File: src/rtl/wisc_pkg.sv
// Shared definitions for the WISC pipeline front end: opcode field layout,
// default datapath widths and the instruction-queue state encoding.
package wisc_pkg;

    localparam int DATA_W_DEF = 16;
    localparam int PC_W_DEF   = 16;

    // Opcode occupies the top five bits of every instruction word.
    localparam int OP_MSB = 15;
    localparam int OP_LSB = 11;
    localparam int OP_W   = OP_MSB - OP_LSB + 1;

    localparam logic [OP_W-1:0] OP_HALT = 5'b00000;

    typedef enum logic [1:0] {
        RUN    = 2'd0,
        DRAIN  = 2'd1,
        HALTED = 2'd2
    } ifq_state_t;

    function automatic logic is_halt(input logic [OP_W-1:0] opcode);
        return opcode == OP_HALT;
    endfunction

endpackage

File: src/rtl/inst_fetch_queue_if.sv
// Fetch/decode handshake bundle for the instruction fetch queue.
// master = fetch/decode side (drives enq_*, deq_ready, flush),
// slave  = the queue itself.
interface inst_fetch_queue_if import wisc_pkg::*; #(
    parameter int DATA_W = DATA_W_DEF,
    parameter int PC_W   = PC_W_DEF,
    parameter int DEPTH  = 4
) ();

    localparam int CNT_W = $clog2(DEPTH) + 1;

    logic              flush;
    logic              enq_valid;
    logic              enq_ready;
    logic [DATA_W-1:0] enq_instr;
    logic [PC_W-1:0]   enq_pc;
    logic              deq_valid;
    logic              deq_ready;
    logic [DATA_W-1:0] deq_instr;
    logic [PC_W-1:0]   deq_pc2;
    logic [CNT_W-1:0]  count;
    logic              halted;

    modport master (
        output flush, enq_valid, enq_instr, enq_pc, deq_ready,
        input  enq_ready, deq_valid, deq_instr, deq_pc2, count, halted
    );

    modport slave (
        input  flush, enq_valid, enq_instr, enq_pc, deq_ready,
        output enq_ready, deq_valid, deq_instr, deq_pc2, count, halted
    );

endinterface

File: src/rtl/ifq_storage.sv
// Entry array for the instruction fetch queue: DEPTH words, one synchronous
// write port and one asynchronous (combinational) read port.
module ifq_storage #(
    parameter int DEPTH = 4,
    parameter int WIDTH = 32
) (
    input  logic                     clk,
    input  logic                     we_i,
    input  logic [$clog2(DEPTH)-1:0] waddr_i,
    input  logic [WIDTH-1:0]         wdata_i,
    input  logic [$clog2(DEPTH)-1:0] raddr_i,
    output logic [WIDTH-1:0]         rdata_o
);

    logic [WIDTH-1:0] mem_q [DEPTH];

    // Write the offered entry into the slot addressed by the write pointer.
    // NOTE: the array is deliberately not reset; occupancy is tracked by the
    // pointers/count, so stale contents are never observed and the array can
    // map onto plain flops or LUT RAM. Non-blocking (<=) is used for every
    // clocked assignment so all registers update together at the edge.
    always_ff @(posedge clk) begin
        if (we_i) begin
            mem_q[waddr_i] <= wdata_i;
        end
    end

    // Head entry is read combinationally so decode sees it in the same cycle.
    always_comb begin
        rdata_o = mem_q[raddr_i];
    end

endmodule

File: src/rtl/inst_fetch_queue.sv
// Instruction fetch queue between fetch and decode.
// Buffers up to DEPTH {instr, pc} entries with valid/ready on both sides,
// flushes on a taken branch/jump and stops accepting after a HALT is fetched,
// entering HALTED once decode consumes it (left only through reset).
// Optional feature: define IFQ_BYPASS_EN to forward an offered instruction
// straight to decode when the queue is empty (zero-latency path).
module inst_fetch_queue import wisc_pkg::*; #(
    parameter int DATA_W = DATA_W_DEF,
    parameter int PC_W   = PC_W_DEF,
    parameter int DEPTH  = 4
) (
    input  logic              clk,
    input  logic              rst,
    inst_fetch_queue_if.slave q
);

    localparam int PTR_W = $clog2(DEPTH);
    localparam int CNT_W = PTR_W + 1;
    localparam int ENT_W = DATA_W + PC_W;

    ifq_state_t       state_q, state_d;
    logic [PTR_W-1:0] rd_ptr_q, rd_ptr_d;
    logic [PTR_W-1:0] wr_ptr_q, wr_ptr_d;
    logic [CNT_W-1:0] count_q, count_d;

    logic              enq_ok;
    logic              enq_fire;
    logic              deq_fire;
    logic              store_valid;
    logic              bypass;
    logic              enq_is_halt;
    logic [ENT_W-1:0]  head_entry;
    logic [DATA_W-1:0] head_instr;
    logic [PC_W-1:0]   head_pc;

    ifq_storage #(
        .DEPTH (DEPTH),
        .WIDTH (ENT_W)
    ) u_storage (
        .clk     (clk),
        .we_i    (enq_fire),
        .waddr_i (wr_ptr_q),
        .wdata_i ({q.enq_instr, q.enq_pc}),
        .raddr_i (rd_ptr_q),
        .rdata_o (head_entry)
    );

    assign {head_instr, head_pc} = head_entry;

    // Handshake qualifiers: who may enqueue/dequeue this cycle, and bypass.
    always_comb begin
        // A full queue refuses new work even if decode drains this cycle.
        enq_ok      = (state_q == RUN) && (count_q < CNT_W'(DEPTH)) && !q.flush;
        store_valid = (count_q != '0) && (state_q != HALTED);
        bypass      = 1'b0;
`ifdef IFQ_BYPASS_EN
        bypass      = (count_q == '0) && (state_q == RUN) && q.enq_valid
                      && q.deq_ready && !q.flush;
`endif
        // A bypassed instruction is handed straight to decode, never stored.
        enq_fire    = q.enq_valid && enq_ok && !bypass;
        deq_fire    = store_valid && q.deq_ready;
        enq_is_halt = q.enq_valid && enq_ok && is_halt(q.enq_instr[OP_MSB:OP_LSB]);
    end

    // Drive decode-side outputs; data reads as zero whenever nothing is valid.
    always_comb begin
        q.enq_ready = enq_ok;
        q.deq_valid = store_valid || bypass;
        q.deq_instr = '0;
        q.deq_pc2   = '0;
        if (bypass) begin
            q.deq_instr = q.enq_instr;
            q.deq_pc2   = q.enq_pc + PC_W'(2);
        end else if (store_valid) begin
            q.deq_instr = head_instr;
            q.deq_pc2   = head_pc + PC_W'(2);
        end
        q.count  = count_q;
        q.halted = (state_q == HALTED);
    end

    // Next-state logic for pointers, occupancy and the RUN/DRAIN/HALTED FSM.
    always_comb begin
        // NOTE: every target gets a default first so no path leaves it
        // unassigned, which would otherwise infer a latch.
        state_d  = state_q;
        rd_ptr_d = rd_ptr_q;
        wr_ptr_d = wr_ptr_q;
        count_d  = count_q;

        if (q.flush && (state_q != HALTED)) begin
            // Flush beats any handshake in the same cycle.
            rd_ptr_d = '0;
            wr_ptr_d = '0;
            count_d  = '0;
            state_d  = RUN;
        end else begin
            if (enq_fire) begin
                wr_ptr_d = wr_ptr_q + 1'b1;
            end
            if (deq_fire) begin
                rd_ptr_d = rd_ptr_q + 1'b1;
            end
            count_d = count_q + CNT_W'(enq_fire) - CNT_W'(deq_fire);

            unique case (state_q)
                RUN: begin
                    if (enq_is_halt) begin
                        state_d = bypass ? HALTED : DRAIN;
                    end
                end
                DRAIN: begin
                    // Nothing is enqueued while draining, so the HALT is
                    // always the last entry: it leaves when count hits zero.
                    if (deq_fire && (count_q == CNT_W'(1))) begin
                        state_d = HALTED;
                    end
                end
                HALTED: begin
                    state_d = HALTED;
                end
                default: begin
                    state_d = RUN;
                end
            endcase
        end
    end

    // State registers with synchronous active-low reset.
    always_ff @(posedge clk) begin
        if (!rst) begin
            state_q  <= RUN;
            rd_ptr_q <= '0;
            wr_ptr_q <= '0;
            count_q  <= '0;
        end else begin
            state_q  <= state_d;
            rd_ptr_q <= rd_ptr_d;
            wr_ptr_q <= wr_ptr_d;
            count_q  <= count_d;
        end
    end

endmodule

File: src/flat_wrapper.sv
// flat-port wrapper written by rule: the top's interface ports become plain ports
module inst_fetch_queue_flat import wisc_pkg::*;
#(
    parameter int DATA_W = DATA_W_DEF,
    parameter int PC_W   = PC_W_DEF,
    parameter int DEPTH  = 4
)
  (clk, rst, q_flush, q_enq_valid, q_enq_instr, q_enq_pc, q_deq_ready, q_enq_ready, q_deq_valid, q_deq_instr, q_deq_pc2, q_count, q_halted);
  inst_fetch_queue_if #(.DATA_W(DATA_W), .PC_W(PC_W), .DEPTH(DEPTH)) q_i ();
  input  logic clk;
  input  logic rst;
  input wire logic [$bits(q_i.flush)-1:0] q_flush;
  input wire logic [$bits(q_i.enq_valid)-1:0] q_enq_valid;
  input wire logic [$bits(q_i.enq_instr)-1:0] q_enq_instr;
  input wire logic [$bits(q_i.enq_pc)-1:0] q_enq_pc;
  input wire logic [$bits(q_i.deq_ready)-1:0] q_deq_ready;
  output wire logic [$bits(q_i.enq_ready)-1:0] q_enq_ready;
  output wire logic [$bits(q_i.deq_valid)-1:0] q_deq_valid;
  output wire logic [$bits(q_i.deq_instr)-1:0] q_deq_instr;
  output wire logic [$bits(q_i.deq_pc2)-1:0] q_deq_pc2;
  output wire logic [$bits(q_i.count)-1:0] q_count;
  output wire logic [$bits(q_i.halted)-1:0] q_halted;
  assign q_i.flush = q_flush;
  assign q_i.enq_valid = q_enq_valid;
  assign q_i.enq_instr = q_enq_instr;
  assign q_i.enq_pc = q_enq_pc;
  assign q_i.deq_ready = q_deq_ready;
  assign q_enq_ready = q_i.enq_ready;
  assign q_deq_valid = q_i.deq_valid;
  assign q_deq_instr = q_i.deq_instr;
  assign q_deq_pc2 = q_i.deq_pc2;
  assign q_count = q_i.count;
  assign q_halted = q_i.halted;
  inst_fetch_queue #(.DATA_W(DATA_W), .PC_W(PC_W), .DEPTH(DEPTH)) u_core (.clk(clk), .rst(rst), .q(q_i));
endmodule
File: config.mk
export PLATFORM = ihp-sg13g2
export DESIGN_NAME = inst_fetch_queue_flat
export DESIGN_NICKNAME = d
export VERILOG_FILES = /design/src/rtl/wisc_pkg.sv /design/src/rtl/inst_fetch_queue_if.sv /design/src/rtl/ifq_storage.sv /design/src/rtl/inst_fetch_queue.sv /design/src/flat_wrapper.sv
export SDC_FILE = /design/constraint.sdc
export NUM_CORES = 1
export LEC_CHECK = 0
export BUFFER_PORTS_ARGS = -buffer_cell sg13g2_buf_4
export CAP_MARGIN = 20
export CORE_MARGIN = 22
export CORE_UTILIZATION = 47
export CTS_BUF_LIST = sg13g2_buf_16
export CTS_CLUSTER_SIZE = 5
export DETAILED_ROUTE_END_ITERATION = 12
export PLACE_DENSITY = 0.79
export SLEW_MARGIN = 5
export SYNTH_ARGS = -nofsm -noshare
export SYNTH_HDL_FRONTEND = slang
export SYNTH_SLANG_ARGS = --single-unit
File: constraint.sdc
create_clock -name clk -period 1.6 [get_ports clk]
set_clock_uncertainty 0.1 [all_clocks]
set_input_delay 0.16 -clock clk [delete_from_list [all_inputs] [get_ports clk]]
set_output_delay 0.16 -clock clk [all_outputs]
set_load 0.005 [all_outputs]
# == Word level (Yosys, flattened, before mapping) ==
# Memories as Yosys holds them, arrays and structs flattened. A register that Yosys moved wholly into a read port is not among the register bits.
# Cells that the tools add are included.
# word_totals
ramBits,128
memories,1
wordCells,41
input_bits,37
out_inout_bits,38
reg_bits,9
# op_classes
magnitude_cmp,1
eq_ne,6
n_bitwise,1
muxes,9
n_reduce_logical,14
add_sub_neg,5
# memory_table
name,depth,width,rd,rd_ports_with_merged_regs,wr,line_no,rtl
u_core.u_storage.mem_q,4,32,1,1,1,ifq_storage.sv:15,logic [WIDTH-1:0] mem_q [DEPTH];
# ops
cell,count
16-bit 2-to-1 mux,2
16-bit by 2-bit adder with 16-bit output (second input constant),1
1-bit logical AND,8
2-bit 2-to-1 mux,4
2-bit case mux with 3 select lines,1
5-bit zero test,1
2-bit by 1-bit adder with 2-bit output (second input constant),2
2-bit by 1-bit != test with 1-bit output (second input constant),2
3-bit by 1-bit adder with 3-bit output,1
3-bit by 1-bit equality test with 1-bit output (second input constant),1
3-bit < comparator (second input constant),1
3-bit nonzero test,1
3-bit by 1-bit subtractor with 3-bit output,1
2-bit by 1-bit equality test with 1-bit output (second input constant),1
2-bit equality test (second input constant),1
2-bit zero test,1
1-bit 2-to-1 mux,2
2-bit != test (second input constant),1
2-bit AND reduction,1
2-bit OR reduction,1
1-bit zero test,1
1-bit inverter,1

# == Longest topological paths before layout ==
# Gate-level depths: netlist (run 1).
# depth
word_depth,7
ltp_mapped,8
mapped_depth_nobuf,7

# == By module ==
# A second synthesis (run 1) with hierarchy kept.
# hier_totals
cells_unflattened,448
area_unflattened_um2,11842.6
# by_module_without_submodules
mod,seq_area_each_um2,area_each_um2,instances,cells_per_inst
ifq_storage,6270.6,10196.9,1,317
inst_fetch_queue,440.9,1645.6,1,131

# == Worst setup path after synthesis (run 1) ==
# Ideal clock, no wire load.
# synth_timing
path_type,reg-to-reg
from,register u_core.count_q[2] (netlist: u_core.q.count[2])
to,memory u_core.u_storage.mem_q[0][10]
arrival_time_ns,1.156
slack_ns,0.222
required_ns,1.378
setup_time_ns,0.122
path_stages_with_launch,8
period_less_slack_ns,1.378
n_path_buf,2
cell_sequence,dfrbpq_1 nor4_2 and2_1 buf_8 inv_8 nor3_2 buf_8 mux2_1
# synth_between
elab_chain_cells,6
# synth_lines
element,line_no,rtl
start: declaration,inst_fetch_queue.sv:24,"logic [CNT_W-1:0] count_q, count_d;"
start signal: assignment,inst_fetch_queue.sv:141,count_q <= count_d;
3-bit < comparator,inst_fetch_queue.sv:53,enq_ok = (state_q == RUN) && (count_q < CNT_W'(DEPTH)) && !q.flush;
1-bit logical AND (2 in series),inst_fetch_queue.sv:53,
named net q_enq_ready,flat_wrapper.sv:17,output wire logic [$bits(q_i.enq_ready)-1:0] q_enq_ready;
1-bit logical AND,inst_fetch_queue.sv:61,enq_fire = q.enq_valid && enq_ok && !bypass;
1-bit 2-to-1 mux,ifq_storage.sv:23,if (we_i) begin
1-bit 2-to-1 mux (not written as such),ifq_storage.sv:24,mem_q[waddr_i] <= wdata_i;
end: declaration,ifq_storage.sv:15,
# The timed path passes the listed nets, and every way through them passes these cells.

==> results of run 1 <==
==> cells by family after synthesis <==
kind of cell,after synthesis,synth area share
compound gates,9,0.00697
xor+xnor,20,0.0242
buf+inv,40,0.0415
flops,139,0.569
mux,161,0.298
other cells,1,0.000606
simple gates,77,0.0603
==> report_power, final <==
part / switching, mW / internal, mW
clock network: 1.54 / 4.45
logic: 0.314 / 0.517
registers: 0.134 / 5.18
total: 1.99 / 10.1
==> metrics by stage <==
stage          area, sq um  utilization
2_1_floorplan        13000            -
3_3_place_gp         14100        0.559
3_5_place_dp         14100        0.559
4_1_cts              17100        0.675
5_1_grt              17100        0.677
6_report             17100        0.677
==> final timing paths <==
check,start,endpoint,slack (ns),cells after the start
worst max-delay path,register,q_deq_pc2[15],-0.19,9
worst min-delay path,q_deq_ready,u_core.rd_ptr_q[1],0.05,4
worst max register to register,u_core.q.count[2],u_core.u_storage.mem_q[0][22],0.18,6
worst min register to register,u_core.u_storage.mem_q[3][0],u_core.u_storage.mem_q[3][0],0.21,1
==> layout by cell type (no fill, tap or decap), types with 5 or more instances in the layout <==
cell type,synthesis,layout
nor2_1,25,22
xor2_1,5,5
dlygate4sd3_1,0,33
buf_1,7,33
a21oi_1,5,5
mux2_1,127,127
buf_16,1,49
buf_4,10,87
tiehi,1,139
mux4_1,32,32
dfrbpq_1,139,138
nand3_1,6,6
inv_1,7,16
and2_1,18,17
xnor2_1,15,15
buf_2,9,15
==> repair_timing <==
item | 4_1_cts | 5_1_grt
pin swaps | 4 | 9
gates resized for setup | 14 | 14
setup endpoints to repair | 32 | 33
hold endpoints to repair | 130 | 0
setup buffers | 8 | 2
hold buffers | 33 | 0
==> layout make-up <==
cell class / instances / area (sq um)
Sequential cell: 139 / 6810
Clock buffer: 49 / 2220
Tie cell: 139 / 1010
Fill cell: 1053 / 8160
Clock inverter: 11 / 59.9
Inverter: 8 / 63.5
Multi-Input combinational cell: 267 / 4700
Timing Repair Buffer: 172 / 2270
==> metal layers <==
layer	GRT usage	up-vias	routed length, microns
Metal1	-	2290	-
Metal2	0.190	1999	12800
Metal3	0.112	31	9380
Metal4	0	2	151
Metal5	0	-	1
==> worst min-delay path: stages <==
cell,delay (ns)
buf_4,0.06
nand3_1,0.05
xor2_1,0.08
nor2_1,0.05
==> flip-flops by register name (all words and copies together) (netlist names), named ones only <==
| signal | count |
|---|---|
| u_core.wr_ptr_q | 2 |
| u_core.rd_ptr_q | 2 |
| u_core.q.count | 3 |
| u_core.state_q | 2 |
| u_core.u_storage.mem_q | 128 |
==> out/summary.txt, run 1 <==
Latest clock arrival within the worst-skew pair: 0.28 ns
Hold_ws: 0.0530 ns
CTS H-Tree Depth: 5
Tot GR Track Use: 0.0731
Ant diodes: 0
Status: complete, but fails checks
#FFs+latches synth: 139
WL final: 22400 microns
Hold Violations, Final: 0
Ranking of synthesized cells by area: dfrbpq_1, mux2_1, mux4_1
DP Wirelength: 15800 microns
Nets: 813
DR vias/cell: 5.51
CTS tree: built
Synth warnings: 1
Critical path's most frequent cell: buf_4
TritonCTS Sinks: 139
Clock Pin Slew Worst Setup and Hold Paths: 0.02 ns
Critical Path Max Stage Delay: 0.21 ns
CP delay by family, top: buffers and inverters
Worst path cell trace: buf_8, buf_4, mux4_1, nand4_1, buf_4, nor4_2, xnor2_1, nor2_1, buf_4
DIE AREA: 41500 sq um
Tot Pwr: 12.1 mW
Synth top area share: 0.569
Area grow syn2layout: 43.1%
Initial Util: 0.473
Setup violators final: 17
Power Density: 708 nW/um^2
Port bufs: 74
Number of antenna violations at the first check in global routing: 0
Critical path type: reg -> out
Dpl ws: -0.0322 ns
Vias in the first global route: 4861
CP bufs+invs: 4
Rows: 42
Post-Place Cells: 683
GPL Wtd Cong: 0.522
Failing checks: fanout limit, setup timing
RSZ-0062 raised after global routing: yes
CP Launch Type: register
First-pass GRT wire length: 34500 microns
Post-synth top cells: dfrbpq_1, mux2_1, mux4_1, nor2_1, and2_1
Relative slew slack: 0.862
Largest net degree at the start of global routing: 17
Synth cell types: 31
# IOs: 75
Final std cells w/o fill: 785
CTS buffer count: 49
Clock buffer depth: 3
Yosys top cell by area: dfrbpq_1
Ys flop type: dfrbpq_1
DR iter-0 viols: 123
Pre-Repair DR Iteration Count: 4
Slowest cell on the critical path: mux4_1
Max cap viols: 0
Crit path max fanout: 8
Chip height: 204 microns
Tightest Pin Transition: 0.346 ns
FMAX: 0.560 GHz
Required time of the critical path: 1.34 ns
N_taps: 0
Antenna Violating Nets Remaining: 0
LEAKAGE: 684 nW
Mapped Cells: 447
DRC violations left: 0
Post-Syn Area: 12000 sq um
Hold crit path type: in -> reg
Critical path arrival: 1.53 ns
Die width: 204 microns
CP Capture Type: output pin
Remaining Overflow, GRT: 0
Final min period: 1.79 ns
Share of layout cells above drive strength 1: 0.222
Most frequent cell after synthesis: dfrbpq_1
Max Slew Vio Count: 0
Period utilization: 1.12
CTS Root Cell: buf_16
Setup TNS Final: -2.56 ns
Post-detailed-route wirelength per cell: 28.5 microns
Worst IR Drop VDD: 11.4 mV
Register area share after synthesis: 0.569
Max-fanout violation count: 1
Syn_area_per_cell: 26.8 sq um
Final setup margin: -0.185 ns
Core area: 25300 sq um
Via count: 4322
Power figures use the tool's default switching activity.
==> inputs of run 2 (changes only) <==
Settings changed: CORE_ASPECT_RATIO from default to 0.75, CORE_MARGIN 22 to default.
==> run 2 against run 1 <==
The flow still finishes with violations (fanout limit, setup timing). Critical path depth is the same. Die area shrank 8.4%. Global-route usage grew 0.74 points. First-iteration DRC count grew 56%. Clock power is essentially flat.
==> out/summary.txt, run 2 (synthesis results as in run 1) <==
Number of antenna violations at the first check in global routing: 0 (unchanged)
Required time of the critical path: 1.34 ns (about the same)
DR iter-0 viols: 192 (+56%)
RSZ-0062 raised after global routing: yes
Hold_ws: 0.0712 ns (+0.0182 ns)
Critical path arrival: 1.59 ns (+0.06 ns)
Remaining Overflow, GRT: 0 (unchanged)
Power Density: 703 nW/um^2 (-0.69%)
CP endpoint: q_deq_pc2[13]
Max FFs per register: 128 (unchanged)
Max Slew Vio Count: 0 (unchanged)
Tot GR Track Use: 0.0805 (+0.00736)
Rows: 36 (-14%)
Vias in the first global route: 4801 (-1.2%)
Relative slew slack: 0.859 (-0.00263)
Nets: 820 (+0.86%)
DRC violations left: 0 (unchanged)
Hold crit path type: in -> reg
HP Start: q_deq_ready
Hold Violations, Final: 0 (unchanged)
Tot Pwr: 12.1 mW (about the same)
CTS Root Cell: buf_16
Pre-Repair DR Iteration Count: 4 (unchanged)
Core area: 25000 sq um (-1.1%)
Failing checks: fanout limit, setup timing
CTS tree: built
GRT Metal4 Usage: 0.000115 (+0.000115)
R2R Path End: u_core.u_storage.mem_q[3][7]
Top reg by flops: u_core.u_storage.mem_q
Reg2reg path depth: 6 (unchanged)
CTS H-Tree Depth: 5 (unchanged)
Share of layout cells above drive strength 1: 0.230 (+0.00814)
CP Launch Type: register
Clock Pin Slew Worst Setup and Hold Paths: 0.02 ns (about the same)
Largest net degree at the start of global routing: 17 (unchanged)
Chip height: 173 microns (-15%)
TritonCTS Sinks: 139 (unchanged)
Tightest Pin Transition: 0.352 ns (+0.00660 ns)
Latest clock arrival within the worst-skew pair: 0.28 ns (about the same)
Final min period: 1.85 ns (+0.0637 ns)
Post-detailed-route wirelength per cell: 28.6 microns (+0.40%)
Most frequent cells in the layout: tiehi, dfrbpq_1, mux2_1
Period utilization: 1.16 (+0.0398)
FF-to-FF setup slack: 0.13 ns (-0.05 ns)
First-pass GRT wire length: 35100 microns (+1.6%)
DR vias/cell: 5.51 (about the same)
Metal2 Use GR: 0.205 (+0.0157)
# IOs: 75 (unchanged)
RR Startpoint: u_core.q.count[2]
N_taps: 0 (unchanged)
Global routing's busiest layer: Metal2
Area grow syn2layout: 44.1%
Antenna Violating Nets Remaining: 0 (unchanged)
Die width: 219 microns (+7.7%)
Crit path max fanout: 8 (unchanged)
Worst IR Drop VDD: 6.31 mV (-45%)
Setup violators final: 13 (-4)
DIE AREA: 38000 sq um (-8.4%)
WL final: 22700 microns (+1.3%)
Ant diodes: 0 (unchanged)
CTS buffer count: 49 (unchanged)
Initial Util: 0.479 (+0.00535)
Max cap viols: 0 (unchanged)
Metal3 Track Usage GR: 0.125 (+0.0130)
LEAKAGE: 672 nW (-1.7%)
CP Capture Type: output pin
GPL Wtd Cong: 0.485 (-6.9%)
FMAX: 0.541 GHz (-3.4%)
Final setup margin: -0.249 ns (-0.0637 ns)
Port bufs: 74 (unchanged)
DP Wirelength: 16000 microns (+0.91%)
Via count: 4364 (+0.97%)
Critical path type: reg -> out
Max-fanout violation count: 1 (unchanged)
Clock buffer depth: 3 (unchanged)
Commonest non-fill, non-tap cell in the layout: tiehi
Status: complete, but fails checks
==> run 2: worst min-delay path by stage <==
stage                                    endpoint  slack [ns]  depth (start not counted)
global placement    u_core.u_storage.mem_q[0][16]        0.21                          1
finish                          u_core.state_q[1]        0.07                          4
global route                    u_core.state_q[1]        0.06                          4
CTS                             u_core.state_q[0]        0.05                          4
detailed placement   u_core.u_storage.mem_q[2][7]        0.21                          1
floorplan           u_core.u_storage.mem_q[0][10]        0.19                          1
==> run 2: where the power goes <==
group,total [mW],internal (mW),switching [mW]
registers,5.32,5.18,0.135
logic,0.852,0.527,0.324
clock network,5.97,4.45,1.52
total,12.1,10.2,1.98
==> run 2: layer usage <==
metal,share of wire,routed length [microns]
Metal5,0,0
Metal4,0.012,262
Metal3,0.42,9460
Metal2,0.57,12900
==> run 2: stage by stage <==
stage	instance area [sq um]	cells	setup slack [ns]	utilization	setup TNS, ns
detailed placement	14200	687	-0.00824	0.567	-0.00824
global route	17300	792	-0.375	0.690	-3.43
global placement	14200	687	0.0262	0.567	0
finish	17300	792	-0.249	0.690	-2.12
floorplan	13000	585	0.222	-	0
CTS	17100	786	-0.216	0.684	-1.93
==> run 2: repair_timing <==
item,CTS,global route
setup buffers,8,7
endpoints found under the hold margin,126,0
gates resized for setup,19,16
setup endpoints to repair,29,30
hold buffers,32,0
pin swaps,15,12
==> run 2: worst max-delay path, cell delays in order, from the launching register on <==
cell and delay (ns):
dfrbpq_2 0.19, buf_8 0.10, mux4_1 0.24, nand4_1 0.14, buf_2 0.15, buf_1 0.09
nor3_2 0.09, xnor2_1 0.11, nor2_2 0.09, buf_4 0.11
==> run 2: layout make-up <==
cell class	instances	area (sq um)
clock buffer	49	2220
clock inverter	11	59.9
fill	962	7770
inverter	8	63.5
multi-input combinational	267	4720
sequential	139	6810
tie	139	1010
timing repair buffer	179	2370
==> inputs of run 3 (changes only) <==
Clock period 1.6 ns to 2.1 ns, I/O delays scaled along.
==> run 3 against run 2 <==
The run ends with fanout limit unresolved. Critical path type unchanged. Cell count decreased by 7.2%. First-iteration DRC count increased by 1.6%. Hold slack got worse by 0.040 ns. Die area unchanged. Final area decreased by 5.4%. Clock-buffer cell count unchanged. Largest power group unchanged. Via count decreased by 5.3%. Combinational power decreased by 34%. Sequential share of layout area increased by 2.2 points. Utilization decreased by 3.7 points.
==> out/summary.txt, run 3 (synthesis results as in run 1) <==
FMAX: 0.508 GHz
Pre-Repair DR Iteration Count: 4 (unchanged)
CTS tree: built
Hold crit path type: in -> reg
Worst IR Drop VDD: 6.42 mV (+1.8%)
Die width: 219 microns (unchanged)
RSZ-0062 raised after global routing: no
Hold Violations, Final: 0 (unchanged)
Critical path arrival: 1.66 ns (+0.07 ns)
Max Slew Vio Count: 0 (unchanged)
Post-detailed-route wirelength per cell: 29.6 microns (+3.6%)
First-pass GRT wire length: 33800 microns (-3.7%)
DIE AREA: 38000 sq um (unchanged)
Relative slew slack: 0.858 (-0.00133)
Chip height: 173 microns (unchanged)
Rows: 36 (unchanged)
Max cap viols: 0 (unchanged)
Max-fanout violation count: 1 (unchanged)
Port bufs: 74 (unchanged)
Initial Util: 0.479 (unchanged)
Commonest non-fill, non-tap cell in the layout: tiehi
Setup violators final: 0 (-13)
Power Density: 561 nW/um^2 (-20%)
Via count: 4131 (-5.3%)
Dpl ws: 0.208 ns (+0.216 ns)
LEAKAGE: 701 nW (+4.3%)
Number of antenna violations at the first check in global routing: 0 (unchanged)
DR iter-0 viols: 195 (+1.6%)
Tightest Pin Transition: 0.356 ns (+0.00334 ns)
Final min period: 1.97 ns
Largest net degree at the start of global routing: 17 (unchanged)
Tot GR Track Use: 0.0784 (-0.00210)
TritonCTS Sinks: 139 (unchanged)
CTS buffer count: 49 (unchanged)
Antenna Violating Nets Remaining: 0 (unchanged)
Required time of the critical path: 1.79 ns (+0.45 ns)
Ant diodes: 0 (unchanged)
Cell area after layout: 16300 sq um (-5.4%)
Remaining Overflow, GRT: 0 (unchanged)
Final setup margin: 0.131 ns (+0.381 ns)
Vias in the first global route: 4674 (-2.6%)
Hold_ws: 0.0309 ns (-0.0403 ns)
Latest clock arrival within the worst-skew pair: 0.28 ns (about the same)
Setup TNS Final: 0 ns (+2.12 ns)
Final design utilization: 0.652 (-0.0371)
Clock buffer depth: 3 (unchanged)
Crit path max fanout: 7 (-1)
Failing checks: fanout limit
Clock Pin Slew Worst Setup and Hold Paths: 0.02 ns (about the same)
Core area: 25000 sq um (unchanged)
N_taps: 0 (unchanged)
Status: complete, but fails checks
Share of layout cells above drive strength 1: 0.197 (-0.0325)
DRC violations left: 0 (unchanged)
Area grow syn2layout: 36.3%
# IOs: 75 (unchanged)
CP Launch Type: register
Top reg by flops: u_core.u_storage.mem_q
CP Capture Type: output pin
Most frequent cells in the layout: tiehi, dfrbpq_1, mux2_1
DR vias/cell: 5.62 (+2.0%)
CTS H-Tree Depth: 5 (unchanged)
Critical path type: reg -> out
DP Wirelength: 15900 microns (-0.56%)
Nets: 763 (-7.0%)
CTS Root Cell: buf_16
Cell Area, Placed: 13900 sq um (-1.8%)
GPL Wtd Cong: 0.478 (-1.4%)
Period utilization: 0.937
WL final: 21800 microns (-3.9%)
Max FFs per register: 128 (unchanged)
-- run 3: cell count changes in the layout (fill, tap and decap cells not counted), sizes merged --
cell and delta:
buf -28, dlygate4sd3 -29
-- run 3: final timing paths --
| check | slack [ns] | endpoint | depth (start not counted) | start |
|---|---|---|---|---|
| worst min-delay path | 0.03 | u_core.u_storage.mem_q[1][9] | 2 | q_enq_pc[9] |
| worst max register to register | 0.28 | u_core.u_storage.mem_q[0][0] | 6 | u_core.q.count[2] |
| worst max-delay path | 0.13 | q_deq_pc2[14] | 8 | register |
| worst min register to register | 0.21 | u_core.u_storage.mem_q[1][26] | 1 | u_core.u_storage.mem_q[1][26] |
-- run 3: metal layers --
metal	routed length [microns]	track usage
Metal5	0	0
Metal4	182	0.000918
Metal2	11800	0.190
Metal3	9800	0.129
-- run 3: area by class of cell --
| type | instances | area, sq um |
|---|---|---|
| Multi-Input combinational cell | 267 | 4660 |
| Fill cell | 1061 | 8690 |
| Timing Repair Buffer | 122 | 1500 |
| Clock buffer | 49 | 2220 |
| Clock inverter | 11 | 59.9 |
| Inverter | 8 | 56.2 |
| Sequential cell | 139 | 6810 |
| Tie cell | 139 | 1010 |
-- run 3: what timing repair did --
action / 4_1_cts / 5_1_grt
resized for setup: 4 / 2
hold endpoints to repair: 4 / 0
setup endpoints to repair: 4 / 5
setup buffers: 1 / 3
hold buffers: 3 / 0
pin swaps: 1 / 1
-- run 3: through the flow --
step | std cells | total power, mW
3_3_place_gp | 668 | 4.59
3_5_place_dp | 668 | 4.61
6_report | 735 | 9.16
2_1_floorplan | 585 | 4.42
5_1_grt | 735 | 9.37
4_1_cts | 732 | 9.18
-- run 3: report_power, final --
part	total, mW	switching, mW	internal [mW]
Clock	4.55	1.16	3.39
Combinational	0.563	0.223	0.340
Sequential	4.05	0.102	3.95
-- run 3: critical path, cell delays in order (launching register included) --
cell and delay [ns]:
dfrbpq_1 0.21, buf_4 0.19, mux4_1 0.24, nand4_1 0.16
buf_4 0.13, nor4_2 0.11, xnor2_1 0.11, nor2_1 0.10
buf_4 0.13
